<file path="src/rtl/count_interval_arbiter_pkg.sv">
// Shared types and constants for the count-interval arbiter.
//   state_t     : sequencer states IDLE/CLEAR/COUNT/DONE
//   REQ0, REQ1  : requester indices into req/gnt/done
//   onehot      : requester index -> one-hot grant vector
package count_interval_arbiter_pkg;

  typedef enum logic [1:0] {
    IDLE  = 2'd0,
    CLEAR = 2'd1,
    COUNT = 2'd2,
    DONE  = 2'd3
  } state_t;

  localparam int unsigned REQ0 = 0;
  localparam int unsigned REQ1 = 1;

  function automatic logic [1:0] onehot(input logic idx);
    return idx ? 2'b10 : 2'b01;
  endfunction

endpackage

</file>
<file path="src/rtl/count_interval_arbiter_sync_event_counter.sv">
// Synchronous clear / increment event counter.
//   clk, rst : clock, asynchronous active-high reset
//   clr      : synchronous clear (wins over en)
//   en       : increment by one
//   q        : counter value
module sync_event_counter #(
  parameter int unsigned WIDTH = 4
) (
  input  logic             clk,
  input  logic             rst,
  input  logic             clr,
  input  logic             en,
  output logic [WIDTH-1:0] q
);

  always_ff @(posedge clk or posedge rst) begin
    if (rst)      q <= '0;
    else if (clr) q <= '0;
    else if (en)  q <= q + WIDTH'(1);
  end

endmodule

</file>
<file path="src/rtl/count_interval_arbiter.sv">
// Round-robin sequencer sharing one event counter between two requesters.
//   clk, rst   : clock, asynchronous active-high reset
//   req[1:0]   : level requests, held until done or withdrawn
//   len0, len1 : interval lengths, sampled at grant
//   tick       : count-event strobe
//   gnt[1:0]   : registered one-hot grant
//   busy       : sequencer not idle
//   done[1:0]  : one-cycle completion pulse to the winner
//   cnt        : current counter value
module count_interval_arbiter
  import count_interval_arbiter_pkg::*;
#(
  parameter int unsigned WIDTH = 4
) (
  input  logic             clk,
  input  logic             rst,
  input  logic [1:0]       req,
  input  logic [WIDTH-1:0] len0,
  input  logic [WIDTH-1:0] len1,
  input  logic             tick,
  output logic [1:0]       gnt,
  output logic             busy,
  output logic [1:0]       done,
  output logic [WIDTH-1:0] cnt
);

  state_t           state;
  logic             win;
  logic             last_served;
  logic [WIDTH-1:0] len_r;

  logic             win_req_c;
  logic             clr_c;
  logic             en_c;
  logic             term_c;
  logic             idle_win_c;
  logic [WIDTH-1:0] idle_len_c;

  // Abort is taken when the current winner withdraws; counter holds then.
  assign win_req_c = req[win];
  assign clr_c     = (state == CLEAR) && win_req_c;
  assign en_c      = (state == COUNT) && tick && win_req_c;
  // len_r-1 is only meaningful for a non-zero interval.
  assign term_c    = (len_r != '0) && (cnt == len_r - WIDTH'(1));

  // Round-robin pick: on contention favour the requester not served last.
  always_comb begin
    idle_win_c = 1'b0;
    if (req[REQ0] && req[REQ1]) idle_win_c = ~last_served;
    else                        idle_win_c = req[REQ1];
    idle_len_c = idle_win_c ? len1 : len0;
  end

  sync_event_counter #(.WIDTH(WIDTH)) u_counter (
    .clk (clk),
    .rst (rst),
    .clr (clr_c),
    .en  (en_c),
    .q   (cnt)
  );

  // Sequencer state and registered outputs.
  always_ff @(posedge clk or posedge rst) begin
    if (rst) begin
      state       <= IDLE;
      gnt         <= 2'b00;
      done        <= 2'b00;
      busy        <= 1'b0;
      len_r       <= '0;
      win         <= 1'b0;
      last_served <= 1'b1;
    end else begin
      done <= 2'b00;
      case (state)
        IDLE: begin
          if (|req) begin
            win   <= idle_win_c;
            len_r <= idle_len_c;
            gnt   <= onehot(idle_win_c);
            busy  <= 1'b1;
            state <= (idle_len_c == '0) ? DONE : CLEAR;
          end else begin
            gnt  <= 2'b00;
            busy <= 1'b0;
          end
        end
        CLEAR: begin
          if (!win_req_c) begin
            state       <= IDLE;
            gnt         <= 2'b00;
            busy        <= 1'b0;
            last_served <= win;
          end else begin
            state <= COUNT;
          end
        end
        COUNT: begin
          if (!win_req_c) begin
            state       <= IDLE;
            gnt         <= 2'b00;
            busy        <= 1'b0;
            last_served <= win;
          end else if (tick && term_c) begin
            state <= DONE;
            done  <= gnt;
          end
        end
        DONE: begin
          // A zero-length interval arrives here without its pulse yet;
          // issue it now so done still trails the grant by one cycle.
          if (done == 2'b00) begin
            done <= gnt;
          end else begin
            state       <= IDLE;
            gnt         <= 2'b00;
            busy        <= 1'b0;
            last_served <= win;
          end
        end
        default: begin
          state <= IDLE;
          gnt   <= 2'b00;
          busy  <= 1'b0;
        end
      endcase
    end
  end

endmodule

</file>
<file path="config.mk">
export PLATFORM = ihp-sg13g2
export DESIGN_NAME = count_interval_arbiter
export DESIGN_NICKNAME = d
export VERILOG_FILES = /design/src/rtl/count_interval_arbiter_pkg.sv /design/src/rtl/count_interval_arbiter_sync_event_counter.sv /design/src/rtl/count_interval_arbiter.sv
export SDC_FILE = /design/constraint.sdc
export NUM_CORES = 1
export LEC_CHECK = 0
export ABC_CLOCK_PERIOD_IN_PS = 1000
export BUFFER_PORTS_ARGS = -buffer_cell sg13g2_buf_2
export CORE_MARGIN = 22
export CORE_UTILIZATION = 39
export DETAILED_ROUTE_END_ITERATION = 6
export PLACE_DENSITY = 0.67
export SLEW_MARGIN = 0
export SYNTH_ARGS = -nofsm -noshare
export SYNTH_HDL_FRONTEND = slang
export SYNTH_SLANG_ARGS = --single-unit
</file>
<file path="constraint.sdc">
create_clock -name clk -period 1 [get_ports clk]
set_input_delay 0.15 -clock clk [delete_from_list [all_inputs] [get_ports clk]]
set_output_delay 0.15 -clock clk [all_outputs]
set_load 0.1 [all_outputs]
</file>
==> summary.md, run 1 <==
| Metric | Value |
|---|---|
| Status | finished with violations |
| Failing checks | setup timing |
| Startpoint types | register |
| Port bufs | 21 |
| Final Hold Viols | 0 |
| Post-route DRC | 0 |
| Post-DRT Antenna Nets | 0 |
| Max Fanout on Critical Path | 5 |
| Die X | 110.5 um |
| Synth cell types | 28 |
| Final Power | 2.937 mW |
| Commonest non-fill, non-tap cell in the layout | buf_2 |
| Number of global-route vias before repair | 836 |
| Max-fanout violation count | 0 |
| Final WS setup | -0.003861 ns |
| Final Core Density | 47.70% |
| Switching share of power | 36.37% |
| Clk root buf | buf_2 |
| Die Y | 110.5 um |
| First-pass GRT wire length | 5.292 mm |
| Routed len/inst | 23.79 um |
| Critical path class | reg -> reg |
| Worst path max stage delay | 0.22 ns |
| Congestion Overflow GR | 0 |
| CTS tree | built |
| CP cell instances | mux2_2 > and4_2 > and4_1 > a21oi_2 > nor2b_1 |
| Non-Filler Instances | 137 |
| Slew Limit Fails | 0 |
| Final min period | 1.004 ns |
| Die ar. | 12210 um2 |
| Worst slew pin tran | 0.2177 ns |
| Initial drt markers | 26 |
| Vias/cell | 5.781 |
| Worst Hold Slack | 0.2138 ns |
| # fillers | 270 |
| Clock power share | 8.9% |
| P_int | 1.869 mW |
| Share of layout cells above drive strength 1 | 27.74% |
| Pwr dens | 1447 nW/um2 |
| Core Box Area | 4257 um2 |
| Max cap viols | 0 |
| Dpl hpwl | 2.584 mm |
| # clock sinks | 17 |
| Max frequency | 0.9962 GHz |
| Pin count of the biggest net entering global routing | 9 |
| Post-Place Cells | 128 |
| Routed wire length | 3.259 mm |
| CTS max path bufs | 2 |
| Post-Synthesis Cells | 102 |
| CP Capture Type | register |
| RSZ-0062 raised after global routing | yes |
| CP Data Arrival Time | 1.07 ns |
| Post-synthesis sequential area ratio | 48.27% |
| # diodes | 0 |
| Most frequent cells in the layout | buf_2 (27), dfrbpq_1 (11), nor2_1 (9) |
| P_leak | 145.3 nW |
| Hold/Removal Path Class | in -> async |
| Mean post-synth cell area | 16.92 um2 |
| Slowest CP cell | and4_2 |
| Area fraction of the dominant cell type after synthesis | 48.27% |
| Share of total power in combinational logic | 41.5% |
| CTS buffer count | 5 |
| Dpl ws | 0.002593 ns |
| GP Congestion | 0.4886 |
| Seq pwr share | 49.6% |
| Clock latency on the worst-skew pair | 0.20 ns |
| Reg area | 843.7 um2 |
| Clk_skew | 0.01074 ns |
| H-tree levels | 2 |
| Multi-input combinational cell area | 847.3 um2 |
| Initial antenna violation count | 0 |
| Routed vias | 792 |
| Syn nets | 115 |
| CP required | 1.07 ns |
| Final period util | 100.4% |
| Synth area leader | dfrbpq_1 |
| Psw | 1.068 mW |
| Syn. warnings | 1 |
| Maximum vdd ir drop | 0.005478 V |
| Endpoints failing setup | 1 |
| Register bit total from synthesis | 17 |
| Synthesized area | 1725 um2 |
| Initial Utilization | 40.54% |
| Count of nets after finishing | 149 |
| 1st-pass router iterations | 4 |
| Synth area leaders | dfrbpq_1 (48%), mux2_1 (8.4%), nor2_1 (4.2%) |
| I/O Pins | 22 |
| Tap cells | 0 |
| Rel. slew slack | 91.32% |
| Clock transition at path regs | 0.06 ns |
| # rows | 17 |
| Area grow syn2layout | 17.67% |
| Overall Global Routing Usage | 4.033% |
-- final timing paths --
path	cells after the start	start	slack [ns]	to
worst min register to register	1	gnt[1]	0.29	done[1]
min in group clk	4	len1[3]	0.25	len_r[3]
worst min-delay path	2	rst	0.21	gnt[0]
max in group asynchronous	3	rst	0.52	u_counter.q[3]
worst max register to register	5	win	-0.004	done[0]
worst max-delay path	5	win	-0.004	done[0]
-- timing repair --
item / in CTS / in global routing
hold buffers: 0 / 0
setup buffers: 1 / 0
setup endpoints to repair: 2 / 6
gates cloned: 0 / 0
pin swaps: 1 / 1
gates resized for setup: 1 / 1
endpoints found under the hold margin: 0 / 0
-- cell usage after synthesis --
master / number
buf_4: 1
nand4_1: 2
nor2b_1: 7
a22oi_1: 2
nand2b_1: 6
buf_1: 1
a221oi_1: 1
a21o_1: 3
nor2b_2: 1
and2_1: 2
nand3b_1: 1
xor2_1: 3
nor4_1: 3
and3_1: 1
and4_1: 1
mux2_1: 8
inv_1: 5
xnor2_1: 2
and4_2: 1
nor3_1: 1
nand2_1: 8
dfrbpq_1: 17
nand3_1: 2
a21oi_1: 3
mux2_2: 1
o21ai_1: 8
nor2_1: 10
a21oi_2: 1
-- through the flow --
stage	setup TNS [ns]	cell area, um2
after floorplan	-0.05138	1735
after global routing	-0.2250	2030
after detailed placement	0	1956
after CTS	-0.01552	2027
final	-0.003861	2030
after global placement	0	1956
-- power by group through the flow --
stage | Combinational, mW | Sequential [mW] | Clock, mW
4_1_cts | 1.22 | 1.46 | 0.266
2_1_floorplan | 0.627 | 1.78 | 0
3_5_place_dp | 1.20 | 1.47 | 0
3_3_place_gp | 1.18 | 1.46 | 0
5_1_grt | 1.31 | 1.49 | 0.292
6_report | 1.22 | 1.46 | 0.261
-- routing by layer --
layer / up-vias / global-route usage [%] / wire length (um)
Metal5: - / 0 / 0
Metal4: 0 / 0 / 59
Metal3: 11 / 5.398 / 1229
Metal2: 342 / 11.55 / 1970
Metal1: 439 / - / -
-- area by class of cell --
class / instances / share of cell area [%]
multi-input cells: 78 / 41.73
repair buffers: 29 / 12.33
clock buffers: 5 / 2.234
inverters: 5 / 1.340
flip-flops and latches: 17 / 41.56
clock inverters: 3 / 0.8043
-- critical path: cells and delay by family (launching register included) --
kind	cells	cell delay (ns)
flops	1	0.20
compound gates	1	0.08
mux	1	0.15
simple gates	3	0.44
-- cells by family after synthesis --
logic type	synth area share [%]
mux	9.569
xor+xnor	4.206
buf+inv	2.839
simple gates	24.19
compound gates	10.93
flops	48.27
-- flip-flops by register name (all words and copies together) (netlist names) --
name and flops:
win 1, state 2, busy 1, last_served 1
u_counter.q 4, done 2, len_r 4, gnt 2
Note: power is estimated with default switching activity, not from simulation.
==> run 2: changes to the inputs <==
- CORE_AREA: default -> 22 22 85 88
- CORE_MARGIN: 22 -> default
- CORE_UTILIZATION: 39 -> default
- DIE_AREA: default -> 0 0 107 110
- PLACE_DENSITY: 0.67 -> 0.73
==> run 2 against run 1 <==
  * Final cell count increased by 1.5%
  * Clock power about the same
  * Sequential power about the same
  * Global-route usage increased by 0.39 points
  * Core utilization increased by 3.0 points
  * Hold slack improved by 0.037 ns
  * Fmax increased by 2.6%
  * Count of clock-buffer cells in the layout unchanged
  * Combinational power about the same
  * First-iteration DRC count increased by 35%
  * Via count increased by 1.6%
  * The run now ends clean
==> summary.md, run 2 (same netlist as run 1, synthesis figures left out) <==
| Metric | Value |
|---|---|
| Initial Utilization | 42.70% (+2.2 points) |
| P_leak | 131.4 nW (-9.5%) |
| Congestion Overflow GR | 0 (unchanged) |
| Maximum vdd ir drop | 0.01148 V (+110%) |
| Non-Filler Instances | 139 (+1.5%) |
| Worst path max stage delay | 0.21 ns (about the same) |
| Hold buffers post-CTS | 0 (unchanged) |
| CP Launch Point | win |
| Final period util | 97.83% (-2.6 points) |
| Pin count of the biggest net entering global routing | 9 (unchanged) |
| First-pass GRT wire length | 5.500 mm (+3.9%) |
| Clock latency on the worst-skew pair | 0.19 ns (about the same) |
| Post-Layout Inst Area | 2050 um2 (+0.98%) |
| Top flop regs | len_r: 4 flops, u_counter.q: 4 flops |
| Clk_skew | 0.009486 ns (-0.001256 ns) |
| Post-DRT Antenna Nets | 0 (unchanged) |
| # clock sinks | 17 (unchanged) |
| Post-Place Cells | 128 (unchanged) |
| Number of global-route vias before repair | 854 (+2.2%) |
| Final Power | 2.955 mW (+0.63%) |
| CTS buffer count | 5 (unchanged) |
| Commonest non-fill, non-tap cell in the layout | buf_2 |
| Hold/Removal Path Class | in -> reg |
| Die ar. | 11770 um2 (-3.6%) |
| # diodes | 0 (unchanged) |
| Overall Global Routing Usage | 4.421% (+0.39 points) |
| Placed Area | 1961 um2 (+0.28%) |
| CP Data Arrival Time | 1.05 ns (-0.02 ns) |
| RSZ-0062 raised after global routing | yes |
| # fillers | 250 (-7.4%) |
| Endpoints failing setup | 0 (-1) |
| Routed len/inst | 24.30 um (+2.2%) |
| Startpoint types | register |
| Clk root buf | buf_2 |
| Routed wire length | 3.378 mm (+3.7%) |
| R2r endpoint | done[0] |
| Initial antenna violation count | 0 (unchanged) |
| Die X | 107 um (-3.2%) |
| Start point of the worst min-delay path | len0[3] |
| H-tree levels | 2 (unchanged) |
| Area grow syn2layout | 18.82% |
| Worst-case reg-to-reg path depth | 5 (unchanged) |
| Count of nets after finishing | 151 (+1.3%) |
| Slew Limit Fails | 0 (unchanged) |
| Dpl hpwl | 2.747 mm (+6.3%) |
| Final min period | 0.9783 ns (-0.02559 ns) |
| Pwr dens | 1441 nW/um2 (-0.35%) |
| Rel. slew slack | 91.25% (about the same) |
| Routed vias | 805 (+1.6%) |
| I/O Pins | 22 (unchanged) |
| Final Hold Viols | 0 (unchanged) |
| Most frequent cells in the layout | buf_2 (26), dfrbpq_1 (11), nor2_1 (9), buf_1 (9) |
| Vias/cell | 5.791 (+0.18%) |
| Reg2reg start | win |
| R2R setup slack | 0.02 ns (+0.03 ns) |
| CTS tree | built |
| GP Congestion | 0.4898 (+0.25%) |
| Initial drt markers | 35 (+35%) |
| Max frequency | 1.022 GHz (+2.6%) |
| Core Box Area | 4041 um2 (-5.1%) |
| Post-route DRC | 0 (unchanged) |
| CP required | 1.07 ns (about the same) |
| Max cap viols | 0 (unchanged) |
| 1st-pass router iterations | 4 (unchanged) |
| Slowest CP cell | and4_2 |
| CP Capture Type | register |
| Tap cells | 0 (unchanged) |
| Max-fanout violation count | 0 (unchanged) |
| Multi-input combinational cell area | 847.3 um2 (unchanged) |
| Reg area | 843.7 um2 (unchanged) |
| Max Fanout on Critical Path | 5 (unchanged) |
| CP endpoint | done[0] |
| Status | complete, no violations |
| Share of layout cells above drive strength 1 | 27.34% (-0.40 points) |
| CTS max path bufs | 2 (unchanged) |
| # rows | 17 (unchanged) |
| Critical path class | reg -> reg |
| Worst slew pin tran | 0.2193 ns (+0.001654 ns) |
| Clock transition at path regs | 0.06 ns (about the same) |
| Die Y | 110 um (-0.47%) |
| CP cell instances | mux2_2 > and4_2 > and4_1 > a21oi_2 > nor2b_1 |
| Port bufs | 21 (unchanged) |
## run 2: cell types whose count changed in the layout (fill, tap and decap cells not counted)
cell,previous run,this run
buf_1,7,9
buf_2,27,26
buf_4,0,1
## run 2: per-stage QoR
stage	util (%)	hold WS (ns)	TNS (ns)	setup WS, ns
after floorplan	-	0.2779	-0.05138	-0.02258
after global placement	48.54	0.2783	0	0.03999
after detailed placement	48.54	0.2859	0	0.007179
after CTS	50.29	0.2476	0	0.002082
after global routing	50.74	0.2532	-0.1201	-0.03510
final	50.74	0.2513	0	0.02173
## run 2: area by class of cell
type | instances | area share (%)
inverters | 5 | 1.327
clock inverters | 3 | 0.7965
clock buffers | 5 | 2.212
repair buffers | 31 | 13.19
multi-input cells | 78 | 41.33
flip-flops and latches | 17 | 41.15
## run 2: metal layers
| layer | share of wire (%) | vias to the layer above | global-route usage [%] | wire [um] |
|---|---|---|---|---|
| Metal1 | - | 439 | - | - |
| Metal3 | 35 | 12 | 5.924 | 1191 |
| Metal4 | 1.7 | 0 | 0.08170 | 57 |
| Metal5 | 0 | - | 0 | 0 |
| Metal2 | 63 | 354 | 12.42 | 2129 |
## run 2: worst min-delay path by stage
| stage | endpoint | cells after the start | slack (ns) |
|---|---|---|---|
| 2_1_floorplan | win | 2 | 0.28 |
| 3_3_place_gp | done[1] | 1 | 0.28 |
| 3_5_place_dp | done[1] | 1 | 0.29 |
| 4_1_cts | len_r[3] | 4 | 0.25 |
| 5_1_grt | len_r[0] | 3 | 0.25 |
| 6_report | len_r[3] | 4 | 0.25 |
## run 2: critical path: cells and delay by family (launching register included)
family / cells / cell delay [ns]
DFF: 1 / 0.20
and+or+nand+nor: 3 / 0.43
AOI/OAI and AO/OA: 1 / 0.08
muxes: 1 / 0.15
## run 2: repair_timing
action                     CTS  global route
setup endpoints to repair    2             7
gates resized for setup      1             1
setup buffers                1             2
pin swaps                    1             4
## run 2: report_power, final
group,total (mW),switching [mW],internal (mW)
clock,0.264,0.155,0.108
combinational,1.22,0.758,0.464
sequential,1.47,0.175,1.29
==> run 3: changes to the inputs <==
- ABC_AREA: default -> 1
- SETUP_SLACK_MARGIN: default -> 0.05
==> run 3 against run 2 <==
  * The flow now finishes with violations (setup timing)
  * Clock skew fell by 0.0039 ns
  * Fmax fell by 6.7%
  * Critical path depth rose by 2
  * Sequential share of layout area fell by 4.3 points
  * Hold slack got worse by 0.034 ns
  * Setup slack got worse by 0.071 ns
  * First-iteration DRC count rose by 63%
  * Area after synthesis fell by 0.11%
  * Critical path type unchanged
  * Critical endpoint is now state[1]
==> summary.md, run 3 <==
| Metric | Value |
|---|---|
| Max cap viols | 0 (unchanged) |
| Area grow syn2layout | 33.79% |
| Final Core Density | 57.07% (+6.3 points) |
| Post-Synthesis Cells | 125 (+23%) |
| CP Capture Type | register |
| Maximum vdd ir drop | 0.009977 V (-13%) |
| Syn. warnings | 1 (unchanged) |
| Switching share of power | 38.18% (+1.4 points) |
| Psw | 1.142 mW (+5.0%) |
| RSZ-0062 raised after global routing | yes |
| Synth area leaders | dfrbpq_1 (48%), nand2_1 (13%), o21ai_1 (7.4%) |
| Count of nets after finishing | 195 (+29%) |
| Overall Global Routing Usage | 4.933% (+0.51 points) |
| Max-fanout violation count | 0 (unchanged) |
| Rel. slew slack | 90.16% (-1.1 points) |
| Clock power share | 9.4% (+0.5 points) |
| Die Y | 110 um (unchanged) |
| Core Box Area | 4041 um2 (unchanged) |
| CTS max path bufs | 2 (unchanged) |
| Final Hold Viols | 0 (unchanged) |
| Pwr dens | 1297 nW/um2 (-10%) |
| Max Fanout on Critical Path | 3 (-2) |
| Worst slew pin tran | 0.2468 ns (+0.02752 ns) |
| Pin count of the biggest net entering global routing | 9 (unchanged) |
| H-tree levels | 2 (unchanged) |
| Ys flop type | dfrbpq_1 |
| Clk root buf | buf_2 |
| Hold/Removal Path Class | in -> reg |
| Initial Utilization | 42.66% (-0.045 points) |
| Routed len/inst | 20.99 um (-14%) |
| Number of global-route vias before repair | 980 (+15%) |
| 1st-pass router iterations | 4 (unchanged) |
| Endpoints failing setup | 8 (+8) |
| Seq pwr share | 46.7% (-3.0 points) |
| # fillers | 243 (-2.8%) |
| Congestion Overflow GR | 0 (unchanged) |
| # rows | 17 (unchanged) |
| Most frequent cell after synthesis | nand2_1 |
| Die X | 107 um (unchanged) |
| Simple-Gate Fraction of Synth Area | 31.16% (+7.0 points) |
| Metal2 wire length | 2.249 mm (+5.6%) |
| Dpl hpwl | 2.925 mm (+6.5%) |
| Port bufs | 21 (unchanged) |
| Mux contribution to synthesized area | 1.053% (-8.5 points) |
| Die ar. | 11770 um2 (unchanged) |
| Initial drt markers | 57 (+63%) |
| Synth area leader | dfrbpq_1 |
| Clock transition at path regs | 0.06 ns (about the same) |
| Share of layout cells above drive strength 1 | 35.52% (+8.2 points) |
| Synthesized area | 1724 um2 (-0.11%) |
| Max frequency | 0.9534 GHz (-6.7%) |
| Most frequent cells in the layout | buf_2 (31), nand2_1 (23), buf_1 (23), inv_1 (18), o21ai_1 (14) |
| CP required | 1.08 ns (about the same) |
| Clk_skew | 0.005634 ns (-0.003851 ns) |
| Final WS setup | -0.04884 ns (-0.07058 ns) |
| Status | finished with violations |
| Worst path max stage delay | 0.20 ns (about the same) |
| GP Congestion | 0.4969 (+1.4%) |
| Post-synthesis sequential area ratio | 48.32% (+0.049 points) |
| Commonest cells post-synth | nand2_1 (30), inv_1 (18), dfrbpq_1 (17) |
| Post-route DRC | 0 (unchanged) |
| Largest family of logic cells by synthesized area | simple AND/OR/NAND/NOR gates |
| Failing checks | setup timing |
| Area fraction of the dominant cell type after synthesis | 48.32% (+0.049 points) |
| Top flop regs | len_r: 4 flops, u_counter.q: 4 flops |
| # diodes | 0 (unchanged) |
| CTS tree | built |
| First-pass GRT wire length | 6.134 mm (+12%) |
| Vias/cell | 5.213 (-10%) |
| Slowest CP cell | dfrbpq_2 |
| Share of total power in combinational logic | 43.9% (+2.6 points) |
| Final period util | 104.9% (+7.1 points) |
| P_int | 1.849 mW (-0.97%) |
| Routed wl Metal4 | 102 um (+79%) |
| Worst Hold Slack | 0.2174 ns (-0.03388 ns) |
| Startpoint types | register |
| CP cell instances | o21ai_1 > nand3_1 > buf_1 > nand2_2 > nand2b_1 > nand3_1 > nand2_2 |
| Slew Limit Fails | 0 (unchanged) |
| Synth cell types | 19 (-32%) |
| Hold buffers post-CTS | 0 (unchanged) |
| CTS buffer count | 5 (unchanged) |
| Routed wire length | 3.842 mm (+14%) |
| Metal3 Wirelength | 1.472 mm (+24%) |
| R2R setup slack | -0.05 ns (-0.07 ns) |
| Syn nets | 138 (+20%) |
| Register bit total from synthesis | 17 (unchanged) |
| Mean post-synth cell area | 13.79 um2 (-18%) |
| Post-synthesis compound-gate area fraction | 9.789% (-1.1 points) |
| P_leak | 117.6 nW (-11%) |
| Post-DRT Antenna Nets | 0 (unchanged) |
| Final Power | 2.992 mW (+1.2%) |
| Commonest non-fill, non-tap cell in the layout | buf_2 |
| Final min period | 1.049 ns (+0.07058 ns) |
| Routed vias | 954 (+19%) |
| CP Data Arrival Time | 1.13 ns (+0.08 ns) |
| Post-synthesis xor/xnor area fraction | 3.368% (-0.84 points) |
| I/O Pins | 22 (unchanged) |
| # clock sinks | 17 (unchanged) |
| Critical path class | reg -> reg |
| Initial antenna violation count | 0 (unchanged) |
| Tap cells | 0 (unchanged) |
| Clock latency on the worst-skew pair | 0.20 ns (about the same) |
## run 3: cell count changes after synthesis, moves of 4 or more
cell,before,now
nor2b_1,7,2
nand2_1,8,30
nand3_1,2,10
mux2_1,8,1
inv_1,5,18
nor3_1,1,5
o21ai_1,8,14
## run 3: power by group through the flow
stage | clock network (mW) | registers, mW | logic [mW]
global placement | 0 | 1.38 | 1.12
global route | 0.308 | 1.42 | 1.44
floorplan | 0 | 1.66 | 0.521
detailed placement | 0 | 1.39 | 1.14
CTS | 0.280 | 1.39 | 1.23
finish | 0.280 | 1.40 | 1.31
## run 3: cells by family after synthesis
group,after synthesis
AND/OR/NAND/NOR,66
flip-flops,17
XOR/XNOR,4
AO/OA/AOI/OAI,18
buffers and inverters,19
multiplexers,1
## run 3: layout make-up
cell class	instances	area, um2	share of cell area (%)
clock buffer	5	45.36	1.967
multi-input combinational	89	852.8	36.98
sequential	17	851.0	36.90
clock inverter	3	16.33	0.7081
inverter	19	114.3	4.957
timing repair buffer	50	426.4	18.49
## run 3: final timing paths
path,to,start,cells past startpoint
worst min register to register,done[1],gnt[1],1
worst max register to register,state[1],win,7
worst max-delay path,state[1],win,7
worst min-delay path,len_r[3],len1[3],3
min in group asynchronous,len_r[0],rst,2
max in group asynchronous,gnt[1],rst,3
## run 3: critical path, delay by kind of cell (launching register included)
family | cells | cell delay (ns)
AND/OR/NAND/NOR | 5 | 0.48
flip-flops | 1 | 0.20
AO/OA/AOI/OAI | 1 | 0.14
buffers and inverters | 1 | 0.12
## run 3: metal layers
layer | part of all wire (%) | global-route usage (%)
Metal5 | 0.49 | 0
Metal4 | 2.7 | 0
Metal3 | 38 | 7.389
Metal2 | 59 | 12.95
## run 3: timing repair
action	4_1_cts	5_1_grt
endpoints found under the setup margin	12	16
resized for setup	17	8
pin swaps	3	6
setup buffers	6	4
## run 3: stage by stage
stage               area (um2)  cells  setup TNS [ns]  worst slack, ns
floorplan                 1745    125        -0.03953         -0.01977
global placement          2097    166         -0.1687         -0.05600
detailed placement        2097    166         -0.4965          -0.1011
CTS                       2252    180        -0.02542         -0.01350
global route              2306    183         -0.8948          -0.1411
finish                    2306    183         -0.2362         -0.04884
